$ cat src/rtl/health_pkg.sv
// Shared definitions for the health sensor round scheduler: FSM encoding,
// channel numbering and operand field positions within the 8-bit bus word.
package health_pkg;

   typedef enum logic [2:0] {
      StIdle,
      StReq,
      StGap,
      StEval,
      StCapt
   } schedState_e;

   localparam int unsigned NUM_CH = 5;

   localparam logic [2:0] CH_PRESSURE = 3'd0;
   localparam logic [2:0] CH_BLOOD    = 3'd1;
   localparam logic [2:0] CH_FALL     = 3'd2;
   localparam logic [2:0] CH_GLUCOSE  = 3'd3;
   localparam logic [2:0] CH_TEMP     = 3'd4;

   localparam int unsigned PERSIST_W = 4;

   localparam int unsigned PRESSURE_HI = 5;
   localparam int unsigned PRESSURE_LO = 0;
   localparam int unsigned PH_HI       = 6;
   localparam int unsigned PH_LO       = 3;
   localparam int unsigned TYPE_HI     = 2;
   localparam int unsigned TYPE_LO     = 0;
   localparam int unsigned TEMP_HI     = 3;
   localparam int unsigned TEMP_LO     = 0;

   function automatic logic isLastChannel(logic [2:0] ch);
      return ch == 3'(NUM_CH - 1);
   endfunction

endpackage

$ cat src/rtl/abnormality_persist.sv
// Persistence filter: an alarm rises only after PERSIST consecutive abnormal
// captures and drops on the first normal one.
module abnormality_persist
   import health_pkg::*;
#(
   parameter int unsigned PERSIST = 3
) (
   input  logic clk,
   input  logic rst,
   input  logic update,
   input  logic flag,
   output logic alarm
);

   localparam logic [PERSIST_W-1:0] Limit = PERSIST_W'(PERSIST);

   logic [PERSIST_W-1:0] cntQ, cntD;

   always_comb begin
      cntD = cntQ;
      if (update) begin
         if (!flag) begin
            cntD = '0;
         end else if (cntQ != Limit) begin
            cntD = cntQ + 1'b1;
         end
      end
   end

   always_ff @(posedge clk) begin
      if (rst) begin
         cntQ <= '0;
      end else begin
         cntQ <= cntD;
      end
   end

   assign alarm = (cntQ == Limit);

endmodule

$ cat src/rtl/health_sensor_scheduler.sv
// Polls the five sensor channels each round, holds the detector operands for one
// evaluation cycle, then captures and filters the detector results.
module health_sensor_scheduler
   import health_pkg::*;
#(
   parameter int unsigned SAMPLE_PERIOD = 16,
   parameter int unsigned ACK_TIMEOUT   = 8,
   parameter int unsigned PERSIST       = 3
) (
   input  logic       clk,
   input  logic       rst,
   input  logic       enable,
   input  logic       clearFall,
   output logic       sensorReq,
   output logic [2:0] sensorSel,
   input  logic       sensorAck,
   input  logic [7:0] sensorData,
   output logic [5:0] pressureData,
   output logic [3:0] bloodPH,
   output logic [2:0] bloodType,
   output logic [7:0] fdSensorValue,
   output logic [7:0] bloodSensor,
   output logic [3:0] tempSensorValue,
   input  logic       presureAbnormality,
   input  logic       bloodAbnormality,
   input  logic       fallDetected,
   input  logic       temperatureAbnormality,
   input  logic [3:0] glycemicIndex,
   output logic       pressureAlarm,
   output logic       bloodAlarm,
   output logic       tempAlarm,
   output logic       fallAlarm,
   output logic [3:0] glycemicOut,
   output logic       resultValid,
   output logic       sensorFault,
   output logic [2:0] faultChannel
);

   localparam int unsigned PeriodW  = $clog2(SAMPLE_PERIOD);
   localparam int unsigned TimeoutW = $clog2(ACK_TIMEOUT + 1);
   localparam logic [PeriodW-1:0]  PeriodReload = PeriodW'(SAMPLE_PERIOD - 1);
   localparam logic [TimeoutW-1:0] WaitLast     = TimeoutW'(ACK_TIMEOUT - 1);

   schedState_e          stateQ, stateD;
   logic [2:0]           chQ, chD;
   logic [PeriodW-1:0]   periodQ, periodD;
   logic [TimeoutW-1:0]  waitQ, waitD;
   logic                 ackTake, timedOut, chDone, captEdge;

   // An ack in the final wait cycle still wins over the timeout.
   assign ackTake  = (stateQ == StReq) && sensorAck;
   assign timedOut = (stateQ == StReq) && !sensorAck && (waitQ == WaitLast);
   assign chDone   = ackTake || timedOut;
   assign captEdge = (stateQ == StEval);

   always_comb begin
      stateD      = stateQ;
      chD         = chQ;
      waitD       = waitQ;
      periodD     = (periodQ != '0) ? periodQ - 1'b1 : '0;
      sensorReq   = 1'b0;
      sensorSel   = '0;
      resultValid = 1'b0;
      unique case (stateQ)
         StIdle: begin
            if ((periodQ == '0) && enable) begin
               stateD  = StReq;
               chD     = CH_PRESSURE;
               waitD   = '0;
               periodD = PeriodReload;
            end
         end
         StReq: begin
            sensorReq = 1'b1;
            sensorSel = chQ;
            waitD     = waitQ + 1'b1;
            if (chDone) begin
               waitD  = '0;
               stateD = isLastChannel(chQ) ? StEval : StGap;
            end
         end
         StGap: begin
            chD    = chQ + 3'd1;
            stateD = StReq;
         end
         StEval: begin
            stateD = StCapt;
         end
         StCapt: begin
            resultValid = 1'b1;
            stateD      = StIdle;
         end
         default: begin
            stateD = StIdle;
         end
      endcase
   end

   always_ff @(posedge clk) begin
      if (rst) begin
         stateQ  <= StIdle;
         chQ     <= CH_PRESSURE;
         periodQ <= '0;
         waitQ   <= '0;
      end else begin
         stateQ  <= stateD;
         chQ     <= chD;
         periodQ <= periodD;
         waitQ   <= waitD;
      end
   end

   // Operands move only on an accepted ack, so they are stable through EVAL.
   always_ff @(posedge clk) begin
      if (rst) begin
         pressureData    <= '0;
         bloodPH         <= '0;
         bloodType       <= '0;
         fdSensorValue   <= '0;
         bloodSensor     <= '0;
         tempSensorValue <= '0;
      end else if (ackTake) begin
         case (chQ)
            CH_PRESSURE: pressureData <= sensorData[PRESSURE_HI:PRESSURE_LO];
            CH_BLOOD: begin
               bloodPH   <= sensorData[PH_HI:PH_LO];
               bloodType <= sensorData[TYPE_HI:TYPE_LO];
            end
            CH_FALL:    fdSensorValue   <= sensorData;
            CH_GLUCOSE: bloodSensor     <= sensorData;
            CH_TEMP:    tempSensorValue <= sensorData[TEMP_HI:TEMP_LO];
            default: ;
         endcase
      end
   end

   always_ff @(posedge clk) begin
      if (rst) begin
         glycemicOut  <= '0;
         fallAlarm    <= 1'b0;
         sensorFault  <= 1'b0;
         faultChannel <= '0;
      end else begin
         if (captEdge) begin
            glycemicOut <= glycemicIndex;
         end
         if (captEdge && fallDetected) begin
            fallAlarm <= 1'b1;
         end else if (clearFall) begin
            fallAlarm <= 1'b0;
         end
         if (timedOut) begin
            sensorFault  <= 1'b1;
            faultChannel <= chQ;
         end
      end
   end

   abnormality_persist #(.PERSIST(PERSIST)) uPressure (
      .clk    (clk),
      .rst    (rst),
      .update (captEdge),
      .flag   (presureAbnormality),
      .alarm  (pressureAlarm)
   );

   abnormality_persist #(.PERSIST(PERSIST)) uBlood (
      .clk    (clk),
      .rst    (rst),
      .update (captEdge),
      .flag   (bloodAbnormality),
      .alarm  (bloodAlarm)
   );

   abnormality_persist #(.PERSIST(PERSIST)) uTemp (
      .clk    (clk),
      .rst    (rst),
      .update (captEdge),
      .flag   (temperatureAbnormality),
      .alarm  (tempAlarm)
   );

endmodule
$ cat config.mk
export PLATFORM = asap7
export DESIGN_NAME = health_sensor_scheduler
export DESIGN_NICKNAME = d
export VERILOG_FILES = /design/src/rtl/health_pkg.sv /design/src/rtl/abnormality_persist.sv /design/src/rtl/health_sensor_scheduler.sv
export SDC_FILE = /design/constraint.sdc
export NUM_CORES = 1
export LEC_CHECK = 0
export BUFFER_PORTS_ARGS = -buffer_cell BUFx4_ASAP7_75t_R
export CAP_MARGIN = 20
export CORE_MARGIN = 2
export CORE_UTILIZATION = 30
export CORNER = BC
export CTS_BUF_LIST = BUFx8_ASAP7_75t_R
export DETAILED_ROUTE_END_ITERATION = 10
export PLACE_DENSITY = 0.6
export SKIP_LAST_GASP = 1
export SYNTH_ARGS = -nofsm -noshare
export SYNTH_HDL_FRONTEND = slang
export SYNTH_SLANG_ARGS = --single-unit
$ cat constraint.sdc
# times in ps, capacitances in fF
create_clock -name clk -period 185 [get_ports clk]
set_input_delay 0 -clock clk [delete_from_list [all_inputs] [get_ports clk]]
set_output_delay 0 -clock clk [all_outputs]
set_load 1 [all_outputs]
==> results.toml, run 1 <==
[critical_path]
slowest_delay_ps = 54
end_kind = "output pin"
worstReg2RegStart = "stateQ[1]"
worst_ep_required_time_ps = 185
reg2reg_depth = 5
critPathMaxFanout = 8
crit_type = "reg2out"
crit_chain = "NAND2x2 -> NOR2x1 -> AND2x2 -> BUFx4"
rrSetupSlack_ps = 13
start_kind = "register"
critical-path-slowest-cell = "DFFHQNx1"
r2r_end = "fdSensorValue[5]"
cp.arrival_ps = 176

[synthesis]
ys_seq_area_share_pct = 43.1
yosys.area.top_type = "DFFHQNx1"
avgSynthCellArea_um2 = 0.126
synthesis.nets = 385
synthTopCellsByArea = "DFFHQNx1 43%, OA211x2 12%, NAND2x1 7.6%"
syn-cell-area_um2 = 46.0
yosysMostFrequentCell = "INVx1"
ys.flop_type = "DFFHQNx1"
netlist_instances = 364
yosys_warnings = 1
synth.distinct_cells = 29
yosys_register_bits = 68
async_flop_share_pct = 0
synth_common_cells = "73 x INVx1, 68 x DFFHQNx1, 47 x OA211x2"
yosysTopAreaCellShare_pct = 43.1

[routing]
via_count = 3503
first_pass_iters = 3
viasPerCell = 6.24
m2Wirelength_um = 424
wl_m3_um = 443
wire_per_inst_um = 1.83
post-route-drc-count = 0
wl_m4_um = 107
wirelength_mm = 1.03
drtAntennaViolNets = 0
drt_iter0_markers = 132

[power]
p_int_uw = 1100
switching_share_pct = 28.8
peakVddDrop_uv = 5600
leakage_uw = 0.0392
p_per_area_nw_per_um2 = 26200
pwr-share-seq_pct = 44.1
p_sw_uw = 446
pwr-share-clk_pct = 30.4
pwr-share-comb_pct = 25.5

[sta]
min_period_ps = 176
worst_slew_pin_slew_ps = 50.5
tns_ps = 0
fin_ws_ps = 8.72
finalSetupViolCount = 0
rsz0062_at_grt = "false"
clock_skew_ps = 1.81
finalMaxSlewViolations = 0
fmax_mhz = 5670
period_share_pct = 95.3
hold_viol_final = 0
max-slew-margin-rel_pct = 84.2

[cells_and_area]
syn_to_final_growth_pct = 28.4
final_area_um2 = 59.0
drive_gt1_share_pct = 44.2
num_antenna_cells = 0
utilization_pct = 39.5
final_net_count = 487
fin_cells = 561
fillers = 761

[cts]
cts_sinks = 68
root_buffer = "BUFx8"
ctsLongestPathBuffers = 2
cts_max_level = 3
clk_latency_ps = 40
cts-buffers-inserted = 9
post-cts-setup-buffers = 0
clkSlewWorstSetupHoldPaths_ps = 12
cts_tree = "done"

[global_route]
grt_most_used_layer = "M2"
overflow = 0
grt_use_m4_pct = 2.20
grt.m3_usage_pct = 8.31
first_global_vias = 3248
grt_usage_pct = 4.63
use_m2_pct = 10.4
grt_pass1_wl_mm = 1.60
grt_start_max_net_pins = 34

[run]
cap_violations = 0

[min_path]
hold_depth = 3
min_from = "glycemicIndex[1]"
hold_path_class = "in2reg"
min_to = "glycemicOut[1]"

[floorplan]
initial_utilization_pct = 30.7
die-area_um2 = 268
die_width_um = 16.4
core_area_um2 = 150
die_h_um = 16.4
num_rows = 45
pin_count = 71

[status]
status = "finished clean"

[place]
place_ws_ps = 8.61
hpwl_um = 740
dp.cells = 516
gp_congestion = 0.536
placed_area_um2 = 54.8
port_buffers = 70
placed cells by master, fill, tap and decap left out, drive strengths merged:
cell type,count
AND2,5
NOR2,12
AOI211,2
OR2,6
AOI21,8
AO22,2
INV,79
OR4,4
NAND2,41
OA21,18
BUF,122
DFFHQN,68
OR5,5
AO21,12
AND4,4
AND5,10
OA211,47
OR3,8
AND3,15
OAI21,2
NOR3,1
layout make-up:
type                       instances  area (µm²)  area share [%]
clock inverter                     6       0.379           0.642
inverter                          73        3.19            5.41
sequential                        68        19.8            33.6
tap                               90        2.62            4.44
multi-input combinational        202        20.6            34.9
timing repair buffer             112        10.6            18.0
clock buffer                      10        1.75            2.96
cells by family (layout without fill, tap and decap cells):
| kind of cell | Yosys count | in the layout | share of synthesized area (%) |
|---|---|---|---|
| AO/OA/AOI/OAI | 91 | 91 | 22.1 |
| AND/OR/NAND/NOR | 111 | 111 | 22.8 |
| buffers and inverters | 94 | 201 | 12.0 |
| flip-flops | 68 | 68 | 43.1 |
critical path: cells and delay by family, from the launching register on:
kind,cells,cell delay [ps]
buffers and inverters,1,18
DFF,1,54
and+or+nand+nor,3,63
state kept, by name (all words and copies together) (netlist names):
signal	count
stateQ	3
pressureData	6
glycemicOut	4
fallAlarm	1
uPressure.cntQ	4
fdSensorValue	8
bloodType	3
bloodPH	4
waitQ	4
faultChannel	3
sensorFault	1
uTemp.cntQ	4
chQ	3
periodQ	4
tempSensorValue	4
bloodSensor	8
uBlood.cntQ	4
stage by stage:
stage | power [µW] | hold WS, ps
CTS | 1550 | 1.46
global route | 1590 | 1.22
global placement | 1080 | 23.0
finish | 1550 | 2.66
detailed placement | 1080 | 23.5
floorplan | 986 | 4.70
power by group through the flow:
| stage | clock network (µW) | logic, µW | registers [µW] |
|---|---|---|---|
| global placement | 0 | 380 | 699 |
| finish | 469 | 394 | 682 |
| global route | 495 | 414 | 686 |
| floorplan | 0 | 293 | 693 |
| detailed placement | 0 | 382 | 699 |
| CTS | 475 | 397 | 682 |
layer usage:
| layer | vias to the layer above | share of wire, % |
|---|---|---|
| M7 | - | 0 |
| M6 | 0 | 0 |
| M5 | 0 | 4.8 |
| M4 | 44 | 10 |
| M3 | 174 | 43 |
| M2 | 1853 | 41 |
| M1 | 1432 | - |
how the worst max path moves through the flow:
stage | from | end | slack [ps] | depth (start not counted)
after floorplan | stateQ[2] | bloodSensor[7] | 13 | 7
after global placement | stateQ[2] | glycemicOut[3] | 11 | 4
after detailed placement | stateQ[2] | glycemicOut[2] | 9 | 4
after CTS | stateQ[2] | sensorSel[0] | 2 | 4
after global routing | stateQ[1] | sensorSel[0] | 0.7 | 4
final | stateQ[1] | sensorSel[2] | 9 | 4
repair_timing:
item	CTS	global route
endpoints found under the hold margin	59	0
resized for setup	0	1
setup endpoints to repair	0	3
hold buffers	29	0
Power figures use the tool's default switching activity.
==> run 2, diff against run 1 <==
==> constraint.sdc (replaced) <==
# times in ps, capacitances in fF
create_clock -name clk -period 214 [get_ports clk]
set_input_delay 0 -clock clk [delete_from_list [all_inputs] [get_ports clk]]
set_output_delay 0 -clock clk [all_outputs]
set_load 1 [all_outputs]
==> run 2 against run 1 <==
Worst hold slack got worse by 0.62 ps; critical path depth stayed put; clock-buffer cell count stayed put; via count is essentially flat; total power is 13% lower; die area stayed put; combinational power is 15% lower; first-iteration DRC count down 15%; routed wire length fell by 0.88%; utilization fell by 0.45 points; sequential share of layout area increased by 0.36 points; critical path type unchanged; critical endpoint unchanged; largest cell class unchanged; largest power group unchanged; highest routed layer unchanged.
==> results.toml, run 2 (synthesis results as in run 1) <==
[cells_and_area]
mostFrequentLayoutCell = "INVx1"
num_antenna_cells = 0
fin_cells = 555
layout_common_cells = "73 x INVx1, 70 x BUFx4, 68 x DFFHQNx1, 47 x OA211x2, 40 x NAND2x1"
final_net_count = 481
final_area_um2 = 58.4
syn_to_final_growth_pct = 27.0
drive_gt1_share_pct = 43.7
top_regs = "bloodSensor x8, fdSensorValue x8, pressureData x6"

[critical_path]
crit_type = "reg2out"
critical-path-slowest-cell = "DFFHQNx1"
worst_ep_required_time_ps = 214
crit_buf_inv = 1
start_kind = "register"
end_kind = "output pin"
cp.arrival_ps = 183
critPathMaxFanout = 8
crit_chain = "NAND2x2 -> NOR2x1 -> AND2x2 -> BUFx4"
slowest_delay_ps = 56
path_delay_family = "simple AND/OR/NAND/NOR gates"

[routing]
first_pass_iters = 4
viasPerCell = 6.31
drtAntennaViolNets = 0
via_count = 3504
wirelength_mm = 1.02
drt_iter0_markers = 112
post-route-drc-count = 0
wire_per_inst_um = 1.83

[sta]
clock_skew_ps = 1.95
fin_ws_ps = 30.7
worst_slew_pin_slew_ps = 73.6
finalMaxSlewViolations = 0
max-slew-margin-rel_pct = 77.0
hold_viol_final = 0
fmax_mhz = 5450
finalSetupViolCount = 0
min_period_ps = 183
tns_ps = 0
period_share_pct = 85.7
rsz0062_at_grt = "false"

[global_route]
grt_pass1_wl_mm = 1.61
use_m2_pct = 10.5
grt_usage_pct = 4.67
grt.m3_usage_pct = 8.36
grt_use_m4_pct = 2.37
first_global_vias = 3206
grt_most_used_layer = "M2"
grt_start_max_net_pins = 34
overflow = 0

[run]
cap_violations = 0

[cts]
cts_max_level = 3
cts_tree = "done"
post-cts-setup-buffers = 0
clkSlewWorstSetupHoldPaths_ps = 12
ctsLongestPathBuffers = 2
root_buffer = "BUFx8"
cts_sinks = 68
cts-buffers-inserted = 9
clk_latency_ps = 40

[place]
port_buffers = 70
gp_congestion = 0.565
placed_area_um2 = 54.1
hpwl_um = 739
place_ws_ps = 33.5
dp.cells = 511

[power]
leakage_uw = 0.0381
peakVddDrop_uv = 5680
p_per_area_nw_per_um2 = 23000
power_uw = 1340

[floorplan]
die_width_um = 16.4
die_h_um = 16.4
num_rows = 45
die-area_um2 = 268
core_area_um2 = 150
initial_utilization_pct = 30.7
pin_count = 71

[min_path]
hold_path_class = "in2reg"

[status]
status = "finished clean"
-- run 2: timing repair --
item,CTS,global route
hold buffers,28,0
resized for setup,0,0
hold endpoints to repair,59,0
setup endpoints to repair,0,0
-- run 2: path summary, 6_finish.rpt --
check,start,cells past startpoint,slack [ps],to
hold reg to reg,waitQ[3],1,37,waitQ[3]
setup / recovery,stateQ[2],4,31,sensorSel[2]
setup reg to reg,stateQ[2],5,38,fdSensorValue[2]
hold / removal,glycemicIndex[3],3,2,glycemicOut[3]
-- run 2: final cells by class --
type	count	area, µm²
timing repair buffer	106	9.89
clock buffer	10	1.75
tap	90	2.62
clock inverter	6	0.467
fill	749	91.2
sequential	68	19.8
multi-input combinational	202	20.6
inverter	73	3.19
-- run 2: worst register-to-register path: cells and delay by family, from the launching register on --
family / cells / stage delay, ps
flip-flops: 1 / 58
AND/OR/NAND/NOR: 3 / 67
buffers and inverters: 1 / 24
AO/OA/AOI/OAI: 1 / 20
-- run 2: stage by stage --
stage / hold WS, ps / util (%)
floorplan: 4.70 / -
global placement: 23.5 / 36.2
detailed placement: 23.6 / 36.2
CTS: 1.07 / 39.0
global route: 0.0340 / 39.0
finish: 2.04 / 39.0
-- run 2: report_power, final --
group | switching [µW] | internal (µW)
Combinational | 162 | 173
Sequential | 38.7 | 548
Clock | 194 | 225
Total | 395 | 947
-- run 2: per-layer routing --
layer,wire (µm),part of all wire [%],vias to the layer above
M7,0,0,-
M6,0,0,0
M5,46,4.5,0
M4,100,9.8,46
M3,448,44,175
M2,422,41,1863
M1,-,-,1420
